This run uses the IHP SG13G2 PDK with a modified .lib file. The gates' delay, capacitance and power values were changed, so the results differ from those of the original IHP SG13G2. The other PDK files (.lef, .gds, wire RC) are unchanged.

`config.mk`:
```
export PLATFORM = ihp-sg13g2
export DESIGN_NAME = stage_mem1_flat
export DESIGN_NICKNAME = d
export VERILOG_FILES = /design/src/rtl/stage_mem1_if.sv /design/src/rtl/stage_mem1.sv /design/src/flat_wrapper.sv
export SDC_FILE = /design/constraint.sdc
export NUM_CORES = 1
export LEC_CHECK = 0
export BUFFER_PORTS_ARGS = -buffer_cell sg13g2_buf_2
export CAP_MARGIN = 20
export CORE_MARGIN = 25
export CORE_UTILIZATION = 35
export CTS_CLUSTER_DIAMETER = 80
export CTS_CLUSTER_SIZE = 5
export DETAILED_ROUTE_END_ITERATION = 12
export LIB_FILES = /design/modified/sg13g2_stdcell_typ_1p20V_25C.lib
export MAX_ROUTING_LAYER = Metal4
export PLACE_DENSITY = 0.68
export SYNTH_ARGS = -nofsm -noshare
export SYNTH_HDL_FRONTEND = slang
export SYNTH_SLANG_ARGS = --single-unit
```
`constraint.sdc`:
```
create_clock -name clk_i -period 1.35 [get_ports clk_i]
set_input_delay 0.135 -clock clk_i [delete_from_list [all_inputs] [get_ports clk_i]]
set_output_delay 0.135 -clock clk_i [all_outputs]
set_load 0.02 [all_outputs]
```
`src/rtl/stage_mem1_if.sv`:
```
// Shared MEM1 types plus the LSU request/grant bus between stage_mem1 (master) and the LSU (slave).
// The typedefs sit in compilation-unit scope so the stage, the LSU and benches share one definition.

typedef enum logic [3:0] {
  MEM_NOP = 4'd0,
  MEM_LB,
  MEM_LBU,
  MEM_LH,
  MEM_LHU,
  MEM_LW,
  MEM_SB,
  MEM_SH,
  MEM_SW
} mem_oper_t;

typedef enum logic [3:0] {
  NO_TRAP = 4'd0,
  INSTR_ADDR_MISALIGNED,
  ILLEGAL_INSTR,
  LOAD_ADDR_MISALIGNED,
  STORE_ADDR_MISALIGNED,
  ECALL_M
} exc_t;

interface stage_mem1_if;
  logic        req;
  logic        we;
  logic [31:0] addr;
  logic [3:0]  be;
  logic [31:0] wdata;
  logic        gnt;
  logic        req_done;

  modport master (
    output req, we, addr, be, wdata,
    input  gnt, req_done
  );

  modport slave (
    input  req, we, addr, be, wdata,
    output gnt, req_done
  );
endinterface

```
`src/rtl/stage_mem1.sv`:
```
// First memory stage: issues LSU requests, aligns store data, tracks outstanding accesses, holds MEM1/MEM2 regs.
// Optional feature: define YARC_MISALIGN_TRAP_EN to trap misaligned halfword/word accesses instead of aligning them.

module stage_mem1 #(
  parameter int MAX_OUTSTANDING = 1
) (
  input  logic                clk_i,
  input  logic                rstn_i,
  input  logic [31:0]         alu_result_i,
  input  mem_oper_t           mem_oper_i,
  input  logic [31:0]         rs2_data_i,
  input  logic [31:0]         csr_wdata_i,
  input  logic [11:0]         csr_waddr_i,
  input  logic                csr_we_i,
  input  exc_t                trap_i,
  input  logic                write_rd_i,
  input  logic [4:0]          rd_addr_i,
  input  logic                stall_i,
  input  logic                flush_i,
  stage_mem1_if.master        lsu,
  output logic [31:0]         alu_result_o,
  output mem_oper_t           mem_oper_o,
  output logic [31:0]         csr_wdata_o,
  output logic [11:0]         csr_waddr_o,
  output logic                csr_we_o,
  output exc_t                trap_o,
  output logic                write_rd_o,
  output logic [4:0]          rd_addr_o,
  output logic                stall_o
);

  localparam logic [1:0] MAX_CNT = 2'(MAX_OUTSTANDING);

  typedef enum logic {
    S_IDLE,
    S_GRANTED
  } state_t;

  typedef struct packed {
    logic [31:0] alu_result;
    mem_oper_t   mem_oper;
    logic [31:0] csr_wdata;
    logic [11:0] csr_waddr;
    logic        csr_we;
    exc_t        trap;
    logic        write_rd;
    logic [4:0]  rd_addr;
  } pipe_t;

  localparam pipe_t PIPE_BUBBLE = '{
    alu_result: 32'd0,
    mem_oper:   MEM_NOP,
    csr_wdata:  32'd0,
    csr_waddr:  12'd0,
    csr_we:     1'b0,
    trap:       NO_TRAP,
    write_rd:   1'b0,
    rd_addr:    5'd0
  };

  state_t      state_q, state_d;
  logic [1:0]  cnt_q, cnt_d;
  pipe_t       pipe_q, pipe_d;

  logic        is_load, is_store, is_byte, is_half, is_word;
  logic        misalign;
  exc_t        misalign_trap;
  logic        needed;
  logic        req;
  logic        grant;
  logic        done_valid;
  logic [3:0]  be;
  logic [31:0] wdata;

  always_comb begin
    is_load  = 1'b0;
    is_store = 1'b0;
    is_byte  = 1'b0;
    is_half  = 1'b0;
    is_word  = 1'b0;
    case (mem_oper_i)
      MEM_LB, MEM_LBU: begin is_load  = 1'b1; is_byte = 1'b1; end
      MEM_LH, MEM_LHU: begin is_load  = 1'b1; is_half = 1'b1; end
      MEM_LW:          begin is_load  = 1'b1; is_word = 1'b1; end
      MEM_SB:          begin is_store = 1'b1; is_byte = 1'b1; end
      MEM_SH:          begin is_store = 1'b1; is_half = 1'b1; end
      MEM_SW:          begin is_store = 1'b1; is_word = 1'b1; end
      default: ;
    endcase
  end

`ifdef YARC_MISALIGN_TRAP_EN
  assign misalign = (is_half && alu_result_i[0]) || (is_word && (alu_result_i[1:0] != 2'b00));
`else
  assign misalign = 1'b0;
`endif

  assign misalign_trap = is_store ? STORE_ADDR_MISALIGNED : LOAD_ADDR_MISALIGNED;
  assign needed        = (is_load || is_store) && (trap_i == NO_TRAP) && !misalign;

  // Lane placement; without the trap option the low address bits just select aligned lanes.
  always_comb begin
    be    = 4'b0000;
    wdata = rs2_data_i;
    if (is_byte) begin
      be    = 4'b0001 << alu_result_i[1:0];
      wdata = {4{rs2_data_i[7:0]}};
    end else if (is_half) begin
      be    = 4'b0011 << {alu_result_i[1], 1'b0};
      wdata = {2{rs2_data_i[15:0]}};
    end else if (is_word) begin
      be    = 4'b1111;
      wdata = rs2_data_i;
    end
  end

  // Gating with rstn_i keeps the request low for the whole time reset is held.
  assign req        = rstn_i && needed && (state_q != S_GRANTED) && (cnt_q < MAX_CNT);
  assign grant      = req && lsu.gnt;
  assign done_valid = lsu.req_done && (cnt_q != 2'd0);

  assign lsu.req   = req;
  assign lsu.we    = is_store;
  assign lsu.addr  = {alu_result_i[31:2], 2'b00};
  assign lsu.be    = be;
  assign lsu.wdata = wdata;

  assign stall_o = stall_i || (needed && !((state_q == S_GRANTED) || grant));

  always_comb begin
    cnt_d = cnt_q;
    if (grant && !done_valid) begin
      cnt_d = cnt_q + 2'd1;
    end else if (!grant && done_valid) begin
      cnt_d = cnt_q - 2'd1;
    end
  end

  always_comb begin
    state_d = state_q;
    if (flush_i) begin
      state_d = S_IDLE;
    end else begin
      case (state_q)
        S_IDLE:    if (grant && stall_i) state_d = S_GRANTED;
        S_GRANTED: if (!stall_i)         state_d = S_IDLE;
        default:                         state_d = S_IDLE;
      endcase
    end
  end

  // A flushed request still owns its counter slot until the LSU reports done.
  always_comb begin
    pipe_d = pipe_q;
    if (flush_i) begin
      pipe_d = PIPE_BUBBLE;
    end else if (stall_i) begin
      pipe_d = pipe_q;
    end else if (stall_o) begin
      pipe_d = PIPE_BUBBLE;
    end else begin
      pipe_d.alu_result = alu_result_i;
      pipe_d.mem_oper   = mem_oper_i;
      pipe_d.csr_wdata  = csr_wdata_i;
      pipe_d.csr_waddr  = csr_waddr_i;
      pipe_d.csr_we     = csr_we_i;
      pipe_d.trap       = (trap_i == NO_TRAP && misalign) ? misalign_trap : trap_i;
      pipe_d.write_rd   = write_rd_i;
      pipe_d.rd_addr    = rd_addr_i;
    end
  end

  always_ff @(posedge clk_i or negedge rstn_i) begin
    if (!rstn_i) begin
      state_q <= S_IDLE;
      cnt_q   <= 2'd0;
      pipe_q  <= PIPE_BUBBLE;
    end else begin
      state_q <= state_d;
      cnt_q   <= cnt_d;
      pipe_q  <= pipe_d;
    end
  end

  assign alu_result_o = pipe_q.alu_result;
  assign mem_oper_o   = pipe_q.mem_oper;
  assign csr_wdata_o  = pipe_q.csr_wdata;
  assign csr_waddr_o  = pipe_q.csr_waddr;
  assign csr_we_o     = pipe_q.csr_we;
  assign trap_o       = pipe_q.trap;
  assign write_rd_o   = pipe_q.write_rd;
  assign rd_addr_o    = pipe_q.rd_addr;

endmodule
```
`src/flat_wrapper.sv`:
```
// flat-port wrapper written by rule: the top's interface ports become plain ports
module stage_mem1_flat 
#(
  parameter int MAX_OUTSTANDING = 1
)
  (clk_i, rstn_i, alu_result_i, mem_oper_i, rs2_data_i, csr_wdata_i, csr_waddr_i, csr_we_i, trap_i, write_rd_i, rd_addr_i, stall_i, flush_i, alu_result_o, mem_oper_o, csr_wdata_o, csr_waddr_o, csr_we_o, trap_o, write_rd_o, rd_addr_o, stall_o, lsu_req, lsu_we, lsu_addr, lsu_be, lsu_wdata, lsu_gnt, lsu_req_done);
  stage_mem1_if lsu_i ();
  input  logic clk_i;
  input  logic rstn_i;
  input  logic [31:0] alu_result_i;
  input  mem_oper_t mem_oper_i;
  input  logic [31:0] rs2_data_i;
  input  logic [31:0] csr_wdata_i;
  input  logic [11:0] csr_waddr_i;
  input  logic csr_we_i;
  input  exc_t trap_i;
  input  logic write_rd_i;
  input  logic [4:0] rd_addr_i;
  input  logic stall_i;
  input  logic flush_i;
  output logic [31:0] alu_result_o;
  output mem_oper_t mem_oper_o;
  output logic [31:0] csr_wdata_o;
  output logic [11:0] csr_waddr_o;
  output logic csr_we_o;
  output exc_t trap_o;
  output logic write_rd_o;
  output logic [4:0] rd_addr_o;
  output logic stall_o;
  output wire logic [$bits(lsu_i.req)-1:0] lsu_req;
  output wire logic [$bits(lsu_i.we)-1:0] lsu_we;
  output wire logic [$bits(lsu_i.addr)-1:0] lsu_addr;
  output wire logic [$bits(lsu_i.be)-1:0] lsu_be;
  output wire logic [$bits(lsu_i.wdata)-1:0] lsu_wdata;
  input wire logic [$bits(lsu_i.gnt)-1:0] lsu_gnt;
  input wire logic [$bits(lsu_i.req_done)-1:0] lsu_req_done;
  assign lsu_req = lsu_i.req;
  assign lsu_we = lsu_i.we;
  assign lsu_addr = lsu_i.addr;
  assign lsu_be = lsu_i.be;
  assign lsu_wdata = lsu_i.wdata;
  assign lsu_i.gnt = lsu_gnt;
  assign lsu_i.req_done = lsu_req_done;
  stage_mem1 #(.MAX_OUTSTANDING(MAX_OUTSTANDING)) u_core (.clk_i(clk_i), .rstn_i(rstn_i), .alu_result_i(alu_result_i), .mem_oper_i(mem_oper_i), .rs2_data_i(rs2_data_i), .csr_wdata_i(csr_wdata_i), .csr_waddr_i(csr_waddr_i), .csr_we_i(csr_we_i), .trap_i(trap_i), .write_rd_i(write_rd_i), .rd_addr_i(rd_addr_i), .stall_i(stall_i), .flush_i(flush_i), .lsu(lsu_i), .alu_result_o(alu_result_o), .mem_oper_o(mem_oper_o), .csr_wdata_o(csr_wdata_o), .csr_waddr_o(csr_waddr_o), .csr_we_o(csr_we_o), .trap_o(trap_o), .write_rd_o(write_rd_o), .rd_addr_o(rd_addr_o), .stall_o(stall_o));
endmodule
```
`ihp-sg13g2_excerpts/config.mk`:
```
# From ihp-sg13g2/config.mk (excerpt)
# A value set with ?= is a default, which the design's own settings replace.
export DONT_USE_CELLS += \
sg13g2_lgcp_1 \
sg13g2_sighold \
sg13g2_slgcp_1 \
sg13g2_dfrbp_2
export IO_PLACER_V ?= Metal2
export IO_PLACER_H ?= Metal3
export MIN_ROUTING_LAYER    ?= Metal2
export MAX_ROUTING_LAYER    ?= Metal5
```
`ihp-sg13g2_excerpts/tech.lef`:
```
# From ihp-sg13g2/lef/sg13g2_tech.lef (excerpt)
LAYER Metal2
  TYPE ROUTING ;
  DIRECTION VERTICAL ;
  PITCH 0.48 ;
  WIDTH 0.20 ;
END Metal2
LAYER Metal3
  TYPE ROUTING ;
  DIRECTION HORIZONTAL ;
  PITCH 0.42 ;
  WIDTH 0.20 ;
END Metal3
LAYER Metal4
  TYPE ROUTING ;
  DIRECTION VERTICAL ;
  PITCH 0.48 ;
  WIDTH 0.20 ;
END Metal4
LAYER Metal5
  TYPE ROUTING ;
  DIRECTION HORIZONTAL ;
  PITCH 0.42 ;
  WIDTH 0.20 ;
END Metal5
# From ihp-sg13g2/lef/sg13g2_stdcell.lef (excerpt)
SITE CoreSite
  CLASS CORE ;
  SIZE 0.48 BY 3.78 ;
END CoreSite
```
`ihp-sg13g2_excerpts/setRC.tcl`:
```
# From ihp-sg13g2/setRC.tcl (excerpt)
# Resistance in kohm and capacitance in pF, per um of wire. Final timing uses extracted values instead.
set_layer_rc -layer Metal2 -resistance 2.53519E-03 -capacitance 1.69121E-04
set_layer_rc -layer Metal3 -resistance 1.54329E-03 -capacitance 1.82832E-04
set_layer_rc -layer Metal4 -resistance 6.31424E-04 -capacitance 1.66454E-04
set_layer_rc -layer Metal5 -resistance 6.84051E-04 -capacitance 8.57431E-05
set_wire_rc -signal -resistance 2.07259E-03 -capacitance 1.73072E-04
set_wire_rc -clock -resistance 2.48603E-03 -capacitance 1.44812E-04
```
`ihp-sg13g2_excerpts/modified/cells.lib`:
```
/* Modified .lib (not the original IHP SG13G2 values) */
/* Excerpt of the modified library that the flow read. It holds, for a selection of cell families,
   the type with the most instances after synthesis (run 1). It also covers part of the worst setup
   path after layout (run 1). Some of that path's arcs have their delay table, with only the index
   points near the path's slews and loads. Further tables are examples, with their first few index
   points only. Everything else is left out. */
/* /design/modified/sg13g2_stdcell_typ_1p20V_25C.lib (modified) */
library (sg13g2_stdcell_typ_1p20V_25C) {
  delay_model : table_lookup;
  capacitive_load_unit (1,pf);
  leakage_power_unit : "1pW";
  time_unit : "1ns";
  voltage_unit : "1V";
  nom_voltage : 1.2;
  power_lut_template (POWER_7x7ds1) {
    variable_1 : input_transition_time;
    variable_2 : total_output_net_capacitance;
  }
  lu_table_template (TIMING_DELAY_7x7ds1) {
    variable_1 : input_net_transition;
    variable_2 : total_output_net_capacitance;
  }
  power_lut_template (passive_POWER_7x1ds1) {
    variable_1 : input_transition_time;
  }
  cell (sg13g2_a21oi_2) {
    area : 14.5152;
    pin (Y) {
      direction : "output";
      function : "!((A1*A2)+B1)";
      timing () {
        related_pin : "A1";
        timing_sense : negative_unate;
        timing_type : combinational;
        cell_fall (TIMING_DELAY_7x7ds1) {
          index_1 ("0.0186, 0.0966, 0.174");
          index_2 ("0.001, 0.0468");
          values ( \
            "0.0490885, 0.181735", \
            "0.0866645, 0.238898", \
            "0.109705, 0.288985" \
          );
        }
      }
    }
    pin (A1) {
      direction : "input";
      capacitance : 0.00709191;
    }
    pin (A2) {
      direction : "input";
      capacitance : 0.00741794;
    }
    pin (B1) {
      direction : "input";
      capacitance : 0.00688093;
    }
  }
  cell (sg13g2_a22oi_1) {
    area : 10.8486;
    cell_leakage_power : 120.813;
    pin (Y) {
      direction : "output";
      function : "!((A1*A2)+(B1*B2))";
    }
    pin (A1) {
      direction : "input";
      capacitance : 0.0037864;
    }
    pin (A2) {
      direction : "input";
      capacitance : 0.00377674;
    }
    pin (B1) {
      direction : "input";
      capacitance : 0.0037062;
    }
    pin (B2) {
      direction : "input";
      capacitance : 0.00367878;
    }
  }
  cell (sg13g2_and2_1) {
    area : 9.072;
    cell_leakage_power : 74.3094;
    pin (X) {
      direction : "output";
      function : "(A*B)";
    }
    pin (A) {
      direction : "input";
      capacitance : 0.00274596;
    }
    pin (B) {
      direction : "input";
      capacitance : 0.00273901;
    }
  }
  cell (sg13g2_and3_2) {
    area : 12.7008;
    pin (X) {
      direction : "output";
      function : "(A*B*C)";
      timing () {
        related_pin : "A";
        timing_sense : positive_unate;
        timing_type : combinational;
        cell_fall (TIMING_DELAY_7x7ds1) {
          index_1 ("0.0186, 0.0966, 0.174");
          index_2 ("0.001, 0.0468");
          values ( \
            "0.0607183, 0.115082", \
            "0.0930164, 0.148209", \
            "0.115248, 0.172537" \
          );
        }
      }
    }
    pin (A) {
      direction : "input";
      capacitance : 0.00275882;
    }
    pin (B) {
      direction : "input";
      capacitance : 0.00272588;
    }
    pin (C) {
      direction : "input";
      capacitance : 0.00273007;
    }
  }
  cell (sg13g2_buf_1) {
    area : 7.2576;
    cell_leakage_power : 91.5631;
    pin (X) {
      direction : "output";
      function : "A";
    }
    pin (A) {
      direction : "input";
      capacitance : 0.00203705;
    }
  }
  cell (sg13g2_buf_8) {
    area : 23.5872;
    pin (X) {
      direction : "output";
      function : "A";
      timing () {
        related_pin : "A";
        timing_sense : positive_unate;
        timing_type : combinational;
        cell_fall (TIMING_DELAY_7x7ds1) {
          index_1 ("0.0186, 0.0966, 0.174");
          index_2 ("0.001, 0.1872");
          values ( \
            "0.0743881, 0.151729", \
            "0.118234, 0.197002", \
            "0.147426, 0.228748" \
          );
        }
      }
    }
    pin (A) {
      direction : "input";
      capacitance : 0.0077092;
    }
  }
  cell (sg13g2_dfrbpq_1) {
    area : 48.9888;
    cell_leakage_power : 428.833;
    pin (Q) {
      direction : "output";
      function : "IQ";
    }
    pin (CLK) {
      direction : "input";
      capacitance : 0.00335131;
      internal_power () {
        rise_power (passive_POWER_7x1ds1) {
          index_1 ("0.0186, 0.0966, 0.174");
          values ( \
            "0.0198842, 0.0191889, 0.0192364" \
          );
        }
      }
    }
    pin (D) {
      direction : "input";
      capacitance : 0.00171774;
    }
    pin (RESET_B) {
      direction : "input";
      capacitance : 0.00615486;
    }
    ff (IQ,IQN) {
      clear : "RESET_B'";
      clocked_on : "CLK";
      next_state : "D";
    }
  }
  cell (sg13g2_dfrbpq_2) {
    area : 50.8032;
    pin (Q) {
      direction : "output";
      function : "IQ";
      timing () {
        related_pin : "CLK";
        timing_sense : non_unate;
        timing_type : rising_edge;
        cell_fall (TIMING_DELAY_7x7ds1) {
          index_1 ("0.0186, 0.0966, 0.174");
          index_2 ("0.001, 0.0468");
          values ( \
            "0.148448, 0.20396", \
            "0.181892, 0.23734", \
            "0.204422, 0.259866" \
          );
        }
      }
    }
    pin (CLK) {
      direction : "input";
      capacitance : 0.00336266;
    }
    pin (D) {
      direction : "input";
      capacitance : 0.00172217;
    }
    pin (RESET_B) {
      direction : "input";
      capacitance : 0.00620817;
    }
    ff (IQ,IQN) {
      clear : "RESET_B'";
      clocked_on : "CLK";
      next_state : "D";
    }
  }
  cell (sg13g2_inv_1) {
    area : 5.4432;
    cell_leakage_power : 55.4428;
    pin (Y) {
      direction : "output";
      function : "!(A)";
      timing () {
        related_pin : "A";
        timing_sense : negative_unate;
        timing_type : combinational;
        cell_rise (TIMING_DELAY_7x7ds1) {
          index_1 ("0.0186, 0.0966");
          index_2 ("0.001, 0.0234, 0.039");
          values ( \
            "0.0178913, 0.0738603, 0.111479", \
            "0.0346551, 0.11082, 0.149938" \
          );
        }
      }
    }
    pin (A) {
      direction : "input";
      capacitance : 0.00235131;
    }
  }
  cell (sg13g2_mux2_1) {
    area : 18.144;
    cell_leakage_power : 216.778;
    pin (X) {
      direction : "output";
      function : "(!S*A0)+(S*A1)";
      timing () {
        related_pin : "A0";
        timing_sense : positive_unate;
        timing_type : combinational;
        cell_rise (TIMING_DELAY_7x7ds1) {
          index_1 ("0.0186, 0.0966");
          index_2 ("0.001, 0.0234, 0.039");
          values ( \
            "0.099536, 0.188509, 0.244435", \
            "0.144279, 0.233672, 0.289719" \
          );
        }
      }
    }
    pin (A0) {
      direction : "input";
      capacitance : 0.00269713;
    }
    pin (A1) {
      direction : "input";
      capacitance : 0.00279807;
    }
    pin (S) {
      direction : "input";
      capacitance : 0.0048988;
    }
  }
  cell (sg13g2_nand2_1) {
    area : 7.2576;
    cell_leakage_power : 43.8726;
    pin (Y) {
      direction : "output";
      function : "!(A*B)";
      timing () {
        related_pin : "A";
        timing_sense : negative_unate;
        timing_type : combinational;
        cell_rise (TIMING_DELAY_7x7ds1) {
          index_1 ("0.0186, 0.0966, 0.174");
          index_2 ("0.001, 0.0234");
          values ( \
            "0.0233995, 0.0894661", \
            "0.0450168, 0.133398", \
            "0.0558047, 0.168207" \
          );
        }
      }
      internal_power () {
        related_pin : "B";
        rise_power (POWER_7x7ds1) {
          index_1 ("0.0186, 0.0966, 0.174");
          index_2 ("0.001, 0.0234");
          values ( \
            "0.00270459, 0.00290915", \
            "0.00249308, 0.00272041", \
            "0.00265438, 0.00263491" \
          );
        }
      }
    }
    pin (A) {
      direction : "input";
      capacitance : 0.00268391;
    }
    pin (B) {
      direction : "input";
      capacitance : 0.00276965;
    }
  }
  cell (sg13g2_nor2_2) {
    area : 10.8864;
    pin (Y) {
      direction : "output";
      function : "!(A+B)";
      timing () {
        related_pin : "A";
        timing_sense : negative_unate;
        timing_type : combinational;
        cell_rise (TIMING_DELAY_7x7ds1) {
          index_1 ("0.0186, 0.0966, 0.174");
          index_2 ("0.001, 0.0234, 0.039");
          values ( \
            "0.0468796, 0.126382, 0.180356", \
            "0.0746464, 0.162909, 0.217831", \
            "0.0887626, 0.191269, 0.249394" \
          );
        }
      }
    }
    pin (A) {
      direction : "input";
      capacitance : 0.00719612;
    }
    pin (B) {
      direction : "input";
      capacitance : 0.00694936;
    }
  }
  cell (sg13g2_nor2b_1) {
    area : 9.072;
    cell_leakage_power : 82.0625;
    pin (Y) {
      direction : "output";
      function : "!(A+!B_N)";
    }
    pin (A) {
      direction : "input";
      capacitance : 0.00362512;
    }
    pin (B_N) {
      direction : "input";
      capacitance : 0.00280975;
    }
  }
  cell (sg13g2_o21ai_1) {
    area : 9.072;
    cell_leakage_power : 58.2544;
    pin (Y) {
      direction : "output";
      function : "!((A1+A2)*B1)";
      timing () {
        related_pin : "A1";
        timing_sense : negative_unate;
        timing_type : combinational;
        cell_rise (TIMING_DELAY_7x7ds1) {
          index_1 ("0.0186, 0.0966");
          index_2 ("0.001, 0.0234");
          values ( \
            "0.0594889, 0.199028", \
            "0.08486, 0.227868" \
          );
        }
      }
      internal_power () {
        related_pin : "B1";
        rise_power (POWER_7x7ds1) {
          index_1 ("0.0186, 0.0966, 0.174");
          index_2 ("0.001, 0.0234");
          values ( \
            "0.00170888, 0.00222709", \
            "0.00155412, 0.00198893", \
            "0.00170374, 0.00184296" \
          );
        }
      }
    }
    pin (A1) {
      direction : "input";
      capacitance : 0.00323669;
    }
    pin (A2) {
      direction : "input";
      capacitance : 0.00320698;
    }
    pin (B1) {
      direction : "input";
      capacitance : 0.00308124;
    }
  }
  cell (sg13g2_or2_1) {
    area : 9.072;
    cell_leakage_power : 81.5754;
    pin (X) {
      direction : "output";
      function : "(A+B)";
      timing () {
        related_pin : "A";
        timing_sense : positive_unate;
        timing_type : combinational;
        cell_fall (TIMING_DELAY_7x7ds1) {
          index_1 ("0.0186, 0.0966");
          index_2 ("0.001, 0.0234");
          values ( \
            "0.12611, 0.214031", \
            "0.16604, 0.255079" \
          );
        }
      }
    }
    pin (A) {
      direction : "input";
      capacitance : 0.00254281;
    }
    pin (B) {
      direction : "input";
      capacitance : 0.00236603;
    }
  }
  cell (sg13g2_tielo) {
    area : 7.2576;
    cell_leakage_power : 27.1886;
    pin (L_LO) {
      direction : "output";
      function : "0";
    }
  }
  cell (sg13g2_xnor2_1) {
    area : 14.5152;
    cell_leakage_power : 122.703;
    pin (Y) {
      direction : "output";
      function : "!(A^B)";
      timing () {
        related_pin : "A";
        timing_sense : non_unate;
        timing_type : combinational;
        cell_rise (TIMING_DELAY_7x7ds1) {
          index_1 ("0.0186, 0.0966");
          index_2 ("0.001, 0.0234");
          values ( \
            "0.0766985, 0.262845", \
            "0.115532, 0.308202" \
          );
        }
      }
    }
    pin (A) {
      direction : "input";
      capacitance : 0.00624019;
    }
    pin (B) {
      direction : "input";
      capacitance : 0.00564802;
    }
  }
}
```
The following results are with the modified .lib, not the original.
# ---- Cells and area after synthesis (run 1), for the excerpt's cell types
# lib_cell count total_area_um2
set synth_cells_by_type {}
lappend synth_cells_by_type {nand2_1 195 1415.2}
lappend synth_cells_by_type {o21ai_1 118 1070.5}
lappend synth_cells_by_type {dfrbpq_1 94 4604.9}
lappend synth_cells_by_type {buf_1 61 442.7}
lappend synth_cells_by_type {nor2b_1 12 108.9}
lappend synth_cells_by_type {inv_1 11 59.9}
lappend synth_cells_by_type {a22oi_1 9 97.6}
lappend synth_cells_by_type {mux2_1 8 145.2}
lappend synth_cells_by_type {and2_1 7 63.5}
lappend synth_cells_by_type {buf_8 6 141.5}
lappend synth_cells_by_type {or2_1 3 27.2}
lappend synth_cells_by_type {a21oi_2 1 14.5}
lappend synth_cells_by_type {xnor2_1 1 14.5}
lappend synth_cells_by_type {tielo 1 7.3}
lappend synth_cells_by_type {{types not in the excerpt (16)} 65 947.1}
lappend synth_cells_by_type {total 592 9160.6}

# ---- Slew, load and delay along the final worst setup path (run 1)
# Extracted parasitics: loads include the wires, and delays are computed at the effective capacitance, not at the whole load.
dict set report layout_launch {
  kind {register to output}
  launch_clock_arrival_ns 0.3431
}
# lib_cell arc edges input_wire_delay_ns input_transition_ns fanout load_cap_pF arc_delay_ns
set layout_arcs {}
lappend layout_arcs {dfrbpq_2 {CLK to Q} {rise to fall} 0.0000 0.0371 2 0.0106 0.1680}
lappend layout_arcs {nor2_2 {A to Y} {fall to rise} 0.0001 0.0266 2 0.0117 0.0882}
lappend layout_arcs {a21oi_2 {A1 to Y} {rise to fall} 0.0002 0.0777 2 0.0094 0.1047}
lappend layout_arcs {and3_2 {A to X} {fall to fall} 0.0001 0.0745 3 0.0221 0.1090}
lappend layout_arcs {buf_8 {A to X} {fall to fall} 0.0005 0.0416 2 0.0159 0.0935}
lappend layout_arcs {or2_1 {A to X} {fall to fall} 0.0005 0.0262 1 0.0091 0.1617}
lappend layout_arcs {buf_8 {A to X} {fall to fall} 0.0001 0.0608 1 0.0263 0.1086}
dict set report layout_capture {
  t_arrival_ns 1.1787
  required_ns 1.2150
  slack_ns 0.0363
}

The following results are with the modified .lib, not the original.
==> results.yml, run 1 <==
route:
  dr.pass1.iters: 4
  postRouteAntennaNets: 0
  drt_wl_total_um: 29700
  drc: 0
  num_vias: 5388
  wire_per_inst_um: 29.8
  vias_per_cell: 5.42
  drt_iter0_drc: 309
sta:
  hold_violations: 0
  drv_slew: 0
  drv_fanout: 1
  period_share_pct: 97.3
  setup_ws_ns: 0.0363
  setup_viol: 0
  fmax_ghz: 0.761
  maxSlewHeadroom_pct: 87.2
  worst_pin_slew_ns: 0.321
  skew_ns: 0.00364
  rsz0062_at_grt: "true"
  fin_crit_ns: 1.31
global_routing:
  overflow: 0
  grt_max_degree: 17
  antenna_found_initial: 0
  grt_pass1_wl_um: 42300
  grt.total_usage_pct: 11.8
  grt_pass1_vias: 5486
run_status:
  outcome: "complete, but fails checks"
  failed_checks: "fanout limit"
die:
  fp-row-count: 42
  start_util_pct: 35.8
  n_tap_cell: 0
  core_um2: 25600
  die_w_um: 212
  dieArea_um2: 44900
  die_y_um: 212
  io_pins: 291
cells_and_area:
  n_antenna_cell: 0
  nFillCells: 1414
  fin_nets: 1123
  drive_gt1_share_pct: 35.2
  syn2layout_area_growth_pct: 51.3
  final_cell_area_um2: 13900
pwr:
  sw_frac_of_total_pct: 12.4
  p_int_w: 0.0106
  finalPower_w: 0.0121
  p_switching_w: 0.00150
  p_clk_share_pct: 29.8
  seqPwrFrac_pct: 58.9
  pwr-share-comb_pct: 11.3
  p_per_area_nw_per_um2: 874
  ir_drop_mv: 30.0
  power.leakage_nw: 471
worst_hold_path:
  hold_path_depth: 2
  hold_path.class: "in -> reg"
worst_setup_path:
  critPathSlowestCell: "dfrbpq_2"
  path_class: "reg -> out"
  slowest_delay_ns: 0.17
  crit_top_cell: "buf_8"
  crit_path_start_kind: "flop"
  required_ns: 1.22
  path_cells: "nor2_2 > a21oi_2 > and3_2 > buf_8 > or2_1 > buf_8"
  reg2reg_depth: 8
  critPathMaxFanout: 3
  cp-end-kind: "primary output"
  arrival_ns: 1.18
cts:
  htreeDepth: 4
  clk_latency_ns: 0.35
  cts_buffer_depth: 2
  tritoncts: "done"
  clkSinkCount: 94
  path_clk_slew_ns: 0.04
  cts_root_buffer: "buf_8"
  numCtsBuffers: 17
place:
  post_dp_cell_area_um2: 11500
  gp_congestion: 0.754
  io_buffers: 288
  dp_hpwl_um: 23000
  place_ws_ns: -0.276
synthesis:
  synth_top_flop_cell: "dfrbpq_1"
  yosysSeqAreaShare_pct: 50.3
  synth_seq_cells: 94
  yosysWarnings: 1
  syn-cell-area_um2: 9160
  ys_types: 30
  syn_area_per_cell_um2: 15.5
  netlist_instances: 592
flow_run:
  maxCapViolCount: 0
-- cells in the mapped netlist, types with 2 or more instances --
cell type | number | area (um^2)
a22oi_1 | 9 | 97.6
o21ai_1 | 118 | 1070
nor2_1 | 12 | 87.1
a221oi_1 | 8 | 116
and3_1 | 2 | 25.4
nor2b_1 | 12 | 109
buf_16 | 8 | 363
buf_8 | 6 | 142
or2_1 | 3 | 27.2
nand2_1 | 195 | 1420
dfrbpq_1 | 94 | 4600
and2_1 | 7 | 63.5
nor3_1 | 2 | 18.1
buf_2 | 9 | 81.6
a21o_1 | 3 | 38.1
a21oi_1 | 9 | 81.6
mux2_1 | 8 | 145
inv_1 | 11 | 59.9
buf_1 | 61 | 443
nand2b_1 | 5 | 45.4
-- through the flow --
stage | utilization, % | hold WS [ns] | instances | setup TNS, ns
2_1_floorplan | - | 0.221 | 593 | 0
3_3_place_gp | 45.0 | 0.243 | 882 | -0.637
3_5_place_dp | 45.1 | 0.247 | 883 | -4.17
4_1_cts | 53.7 | 0.00415 | 993 | 0
5_1_grt | 54.1 | 0.00437 | 994 | -0.302
6_report | 54.1 | 0.0227 | 994 | 0
-- critical path: cells and delay by family (launching register included) --
family                 cells  cell delay, ns
AOI/OAI and AO/OA          1            0.10
buffers and inverters      2            0.20
DFF                        1            0.17
and+or+nand+nor            3            0.36
-- path summary, 6_finish.rpt --
kind	start	end	slack, ns
setup / recovery	u_core.cnt_q[0]	stall_o	0.04
hold / removal	flush_i	u_core.trap_o[3]	0.02
setup reg to reg	u_core.cnt_q[1]	u_core.csr_waddr_o[4]	0.14
hold reg to reg	u_core.alu_result_o[26]	u_core.alu_result_o[26]	0.25
max in group asynchronous	rstn_i	u_core.csr_wdata_o[0]	0.59
min in group asynchronous	rstn_i	u_core.cnt_q[1]	0.07
-- state kept, by name, indices dropped and copies added, names as in the netlist --
| register | cells |
|---|---|
| u_core.csr_we_o | 1 |
| u_core.trap_o | 4 |
| u_core.rd_addr_o | 5 |
| u_core.csr_wdata_o | 32 |
| u_core.mem_oper_o | 4 |
| u_core.write_rd_o | 1 |
| u_core.state_q | 1 |
| u_core.csr_waddr_o | 12 |
| u_core.alu_result_o | 32 |
| u_core.cnt_q | 2 |
-- power by group through the flow --
stage | combinational [W] | sequential, W | clock [W]
after floorplan | 0.000438 | 0.00729 | 0
after detailed placement | 0.00112 | 0.00721 | 0
after CTS | 0.00134 | 0.00714 | 0.00367
after global placement | 0.00111 | 0.00720 | 0
final | 0.00137 | 0.00714 | 0.00361
after global routing | 0.00145 | 0.00714 | 0.00378
-- what timing repair did --
item                                    CTS  global route
gates resized for setup                   6            17
pin swaps                                 3             3
hold endpoints to repair                 83             0
setup buffers                             8             2
endpoints found under the setup margin    9            28
hold buffers                             83             0
-- area by class of cell --
cell class / count / area [um^2] / share of cell area (%)
repair buffers: 466 / 4910 / 35.5
flip-flops and latches: 94 / 4610 / 33.3
clock buffers: 19 / 778 / 5.62
inverters: 11 / 59.9 / 0.432
tie cells: 2 / 14.5 / 0.105
multi-input cells: 402 / 3480 / 25.1
-- routing by layer --
layer	routed length, um	share of wire, %	up-vias	GRT usage, %
Metal5	0	0	-	-
Metal1	-	-	2782	-
Metal3	12500	42	144	13.0
Metal2	16200	55	2462	21.9
Metal4	977	3.3	0	0.244
-- logic make-up after synthesis --
family          after synthesis  share of synthesized area [%]
compound gates              148                           15.5
other cells                   1                         0.0792
mux                           8                           1.58
xor+xnor                      2                          0.317
flops                        94                           50.3
simple gates                244                           20.4
buf+inv                      95                           11.9
-- layout by cell type (no fill, tap or decap), drive strengths merged, types with 7 or more instances in the layout --
cell	count
and2	7
o21ai	118
nor2	12
a21oi	10
nor2b	13
dfrbpq	94
buf	402
inv	11
a22oi	9
nand2	195
dlygate4sd3	83
a221oi	8
mux2	8
Note: power is estimated with default switching activity, not from simulation.
==> run 2: changes to the inputs <==
--- a/config.mk
+++ b/config.mk
@@ -15,6 +15,7 @@
 export LIB_FILES = /design/modified/sg13g2_stdcell_typ_1p20V_25C.lib
 export MAX_ROUTING_LAYER = Metal4
 export PLACE_DENSITY = 0.68
+export RECOVER_POWER = 100
 export SYNTH_ARGS = -nofsm -noshare
 export SYNTH_HDL_FRONTEND = slang
 export SYNTH_SLANG_ARGS = --single-unit
The following results are with the modified .lib, not the original.
==> results.yml, run 2 (synthesis results as in run 1) <==
run_status:
  outcome: "complete, but fails checks"
  failed_checks: "fanout limit"
sta:
  fin_setup_tns_ns: 0
  hold_violations: 0
  setup_viol: 0
  maxSlewHeadroom_pct: 87.1
  fmax_ghz: 0.761
  drv_slew: 0
  setup_ws_ns: 0.0354
  rsz0062_at_grt: "true"
  period_share_pct: 97.4
  worst_pin_slew_ns: 0.324
  skew_ns: 0.00377
  drv_fanout: 1
  fin_crit_ns: 1.31
worst_setup_path:
  worstReg2RegStart: "u_core.cnt_q[1]"
  cp-end-kind: "primary output"
  required_ns: 1.22
  crit_path_start_kind: "flop"
  arrival_ns: 1.18
  critPathMaxFanout: 3
  startpoint: "u_core.cnt_q[0]"
  path_class: "reg -> out"
cells_and_area:
  n_antenna_cell: 0
  syn2layout_area_growth_pct: 49.7
  final_common_cell: "buf_2"
  final_cell_mix: "buf_2 (222), nand2_1 (194), buf_1 (146)"
  fin_nets: 1123
  drive_gt1_share_pct: 27.0
  fin_util_pct: 53.5
  layoutNonFillerInstCount: 994
global_routing:
  grt_pass1_vias: 5486
  overflow: 0
  grt.total_usage_pct: 11.8
  grt_max_degree: 17
  grt_pass1_wl_um: 42300
  antenna_found_initial: 0
route:
  dr.pass1.iters: 6
  num_vias: 5369
  drt_iter0_drc: 270
  drc: 0
  drt_wl_total_um: 29600
  postRouteAntennaNets: 0
  vias_per_cell: 5.40
  wire_per_inst_um: 29.8
worst_hold_path:
  hold_path.class: "in -> reg"
  hp-start: "flush_i"
cts:
  numCtsBuffers: 17
  htreeDepth: 4
  clk_latency_ns: 0.35
  path_clk_slew_ns: 0.04
  tritoncts: "done"
  cts_buffer_depth: 2
  cts_root_buffer: "buf_8"
  clkSinkCount: 94
pwr:
  p_clk_share_pct: 29.9
  p_int_w: 0.0106
  p_per_area_nw_per_um2: 881
  finalPower_w: 0.0121
  ir_drop_mv: 21.0
  sw_frac_of_total_pct: 12.5
  power.leakage_nw: 468
  pwr-share-comb_pct: 11.0
  p_switching_w: 0.00150
  seqPwrFrac_pct: 59.1
die:
  io_pins: 291
  die_y_um: 212
  dieArea_um2: 44900
  core_um2: 25600
  die_w_um: 212
  start_util_pct: 35.8
  n_tap_cell: 0
  fp-row-count: 42
place:
  io_buffers: 288
  dp_cells: 883
  gp_congestion: 0.754
  place_ws_ns: -0.276
  dp_hpwl_um: 23000
flow_run:
  maxCapViolCount: 0
-- run 2: changes by cell type in the layout (fill, tap and decap cells not counted) --
cell	previous run	this run
buf_1	64	146
buf_2	304	222
-- run 2: timing repair --
| item | in CTS | in global routing |
|---|---|---|
| resized for setup | 6 | 17 |
| pin swaps | 3 | 3 |
| endpoints found under the setup margin | 9 | 28 |
| setup buffers | 8 | 2 |
| hold buffers | 83 | 0 |
| endpoints found under the hold margin | 83 | 0 |
-- run 2: final timing paths --
path / to / slack, ns / cells past startpoint
worst max-delay path: stall_o / 0.04 / 6
worst min-delay path: u_core.trap_o[3] / 0.02 / 2
worst max register to register: u_core.csr_waddr_o[4] / 0.13 / 8
worst min register to register: u_core.alu_result_o[26] / 0.25 / 2
max in group asynchronous: u_core.alu_result_o[11] / 0.43 / 3
min in group asynchronous: u_core.cnt_q[1] / 0.19 / 1
-- run 2: routing by layer --
layer   vias up  routed length, um  global-route usage (%)
Metal3      119              12500                    13.0
Metal5        -                  0                       -
Metal1     2785                  -                       -
Metal4        0                690                   0.244
Metal2     2465              16400                    21.9
-- run 2: critical path, cell delays in order, from the launching register on --
cell      delay (ns)
dfrbpq_2        0.17
nor2_2          0.09
a21oi_2         0.10
and3_2          0.11
buf_8           0.09
or2_1           0.16
buf_8           0.11
-- run 2: power by group through the flow --
stage          combinational, W  clock [W]  sequential [W]
6_report                0.00133    0.00361         0.00713
5_1_grt                 0.00141    0.00378         0.00714
4_1_cts                 0.00134    0.00367         0.00714
3_5_place_dp            0.00112          0         0.00721
3_3_place_gp            0.00111          0         0.00720
2_1_floorplan          0.000438          0         0.00729
-- run 2: layout make-up --
class | count | area [um^2]
Multi-Input combinational cell | 402 | 3480
Tie cell | 2 | 14.5
Fill cell | 1455 | 11900
Inverter | 11 | 59.9
Sequential cell | 94 | 4610
Clock buffer | 19 | 778
Timing Repair Buffer | 466 | 4760
-- run 2: per-stage QoR --
step | cell area (um^2) | hold WS [ns]
6_report | 13700 | 0.0203
5_1_grt | 13700 | 0.00437
4_1_cts | 13800 | 0.00415
3_5_place_dp | 11500 | 0.247
3_3_place_gp | 11500 | 0.243
2_1_floorplan | 9170 | 0.221
==> run 3: changes to the inputs <==
--- a/config.mk
+++ b/config.mk
@@ -5,6 +5,7 @@
 export SDC_FILE = /design/constraint.sdc
 export NUM_CORES = 1
 export LEC_CHECK = 0
+export ABC_AREA = 0
 export BUFFER_PORTS_ARGS = -buffer_cell sg13g2_buf_2
 export CAP_MARGIN = 20
 export CORE_MARGIN = 25
==> constraint.sdc (replaced) <==
create_clock -name clk_i -period 1.25 [get_ports clk_i]
set_input_delay 0.125 -clock clk_i [delete_from_list [all_inputs] [get_ports clk_i]]
set_output_delay 0.125 -clock clk_i [all_outputs]
set_load 0.02 [all_outputs]
The following results are with the modified .lib, not the original.
==> results.yml, run 3 (synthesis results as in run 1) <==
global_routing:
  use_metal4_pct: 0.546
  grt.total_usage_pct: 11.8
  antenna_found_initial: 0
  top_usage_layer: "Metal2"
  grt_max_degree: 17
  grt_pass1_vias: 5595
  metal2_usage_pct: 21.3
  overflow: 0
  metal3_usage_pct: 13.3
  grt_pass1_wl_um: 42800
cts:
  cts_buffer_depth: 2
  clk_latency_ns: 0.34
  clkSinkCount: 94
  tritoncts: "done"
  numCtsBuffers: 17
  path_clk_slew_ns: 0.04
  htreeDepth: 4
  cts_root_buffer: "buf_8"
worst_setup_path:
  cp_num_buf_inv: 2
  critPathMaxFanout: 2
  cp-end-kind: "primary output"
  required_ns: 1.12
  arrival_ns: 1.18
  critPathSlowestCell: "dfrbpq_2"
  path_class: "reg -> out"
  path_cells: "nor2_2 > a21oi_2 > and3_1 > buf_8 > or2_1 > buf_8"
  crit_family: "simple AND/OR/NAND/NOR gates"
  slowest_delay_ns: 0.17
  crit_top_cell: "buf_8"
  crit_path_start_kind: "flop"
run_status:
  outcome: "complete, but fails checks"
  failed_checks: "fanout limit, setup timing"
cells_and_area:
  final_cell_area_um2: 14200
  fin_util_pct: 55.4
  syn2layout_area_growth_pct: 54.9
  final_cell_mix: "buf_2 (197), nand2_1 (189), buf_1 (168)"
  final_common_cell: "buf_2"
  nFillCells: 1417
  drive_gt1_share_pct: 26.3
  fin_nets: 1137
  n_antenna_cell: 0
route:
  drt_iter0_drc: 307
  wire_per_inst_um: 29.7
  vias_per_cell: 5.41
  postRouteAntennaNets: 0
  dr.pass1.iters: 4
  drc: 0
  num_vias: 5450
  drt_wl_total_um: 29900
place:
  dp_hpwl_um: 23300
  post_dp_cell_area_um2: 11900
  gp_congestion: 0.756
  io_buffers: 288
  place_ws_ns: -0.0519
die:
  n_tap_cell: 0
  io_pins: 291
  core_um2: 25600
  dieArea_um2: 44900
  start_util_pct: 35.8
  fp-row-count: 42
  die_y_um: 212
  die_w_um: 212
sta:
  worst_pin_slew_ns: 0.311
  rsz0062_at_grt: "true"
  fin_crit_ns: 1.30
  fmax_ghz: 0.768
  drv_fanout: 1
  setup_ws_ns: -0.0517
  hold_violations: 0
  fin_hold_ws_ns: 0.0105
  setup_viol: 1
  period_share_pct: 104
  skew_ns: 0.00215
  drv_slew: 0
  maxSlewHeadroom_pct: 87.6
pwr:
  ir_drop_mv: 19.1
  p_per_area_nw_per_um2: 924
  power.leakage_nw: 464
  finalPower_w: 0.0131
worst_hold_path:
  hold_path.class: "in -> reg"
flow_run:
  maxCapViolCount: 0
run 3: cell types whose count changed in the layout (fill, tap and decap cells not counted), sizes merged:
cell and change:
buf +13, dlygate4sd3 +1
run 3: stage by stage:
stage	std cells	setup TNS, ns
floorplan	593	-0.107
global placement	895	-0.0750
detailed placement	897	-0.235
CTS	1007	-0.608
global route	1008	-2.74
finish	1008	-0.0517
run 3: cell type report:
cell class	count	area [um^2]	share of cell area (%)
Clock buffer	19	778	5.49
Inverter	11	59.9	0.422
Multi-Input combinational cell	402	3500	24.7
Timing Repair Buffer	480	5220	36.8
Sequential cell	94	4610	32.5
Tie cell	2	14.5	0.102
run 3: path summary, 6_finish.rpt:
path | start | endpoint | slack [ns] | cells after the start
setup / recovery | u_core.cnt_q[0] | stall_o | -0.05 | 6
hold reg to reg | u_core.alu_result_o[24] | u_core.alu_result_o[24] | 0.25 | 2
hold / removal | alu_result_i[0] | u_core.alu_result_o[0] | 0.01 | 3
max in group asynchronous | rstn_i | u_core.csr_wdata_o[18] | 0.44 | 3
min in group asynchronous | rstn_i | u_core.cnt_q[1] | 0.30 | 2
setup reg to reg | u_core.cnt_q[0] | u_core.csr_wdata_o[1] | 0.01 | 7
run 3: worst reg2reg max path, delay by kind of cell, from the launching register on:
kind | cells | stage delay, ns
AO/OA/AOI/OAI | 2 | 0.20
AND/OR/NAND/NOR | 2 | 0.18
flip-flops | 1 | 0.17
buffers and inverters | 3 | 0.57
run 3: per-layer routing:
layer	part of all wire (%)	routed length, um
Metal2	53	15900
Metal5	0	0
Metal3	43	12900
Metal4	3.7	1110
run 3: where the power goes:
group,switching [W],internal (W)
sequential,0.0000493,0.00766
combinational,0.000658,0.000860
clock,0.000916,0.00297
total,0.00162,0.0115
run 3: repair_timing:
| action | 4_1_cts | 5_1_grt |
|---|---|---|
| gates resized for setup | 13 | 26 |
| setup buffers | 8 | 3 |
| pin swaps | 4 | 7 |
| endpoints found under the hold margin | 85 | 0 |
| setup endpoints to repair | 14 | 68 |
| hold buffers | 84 | 0 |
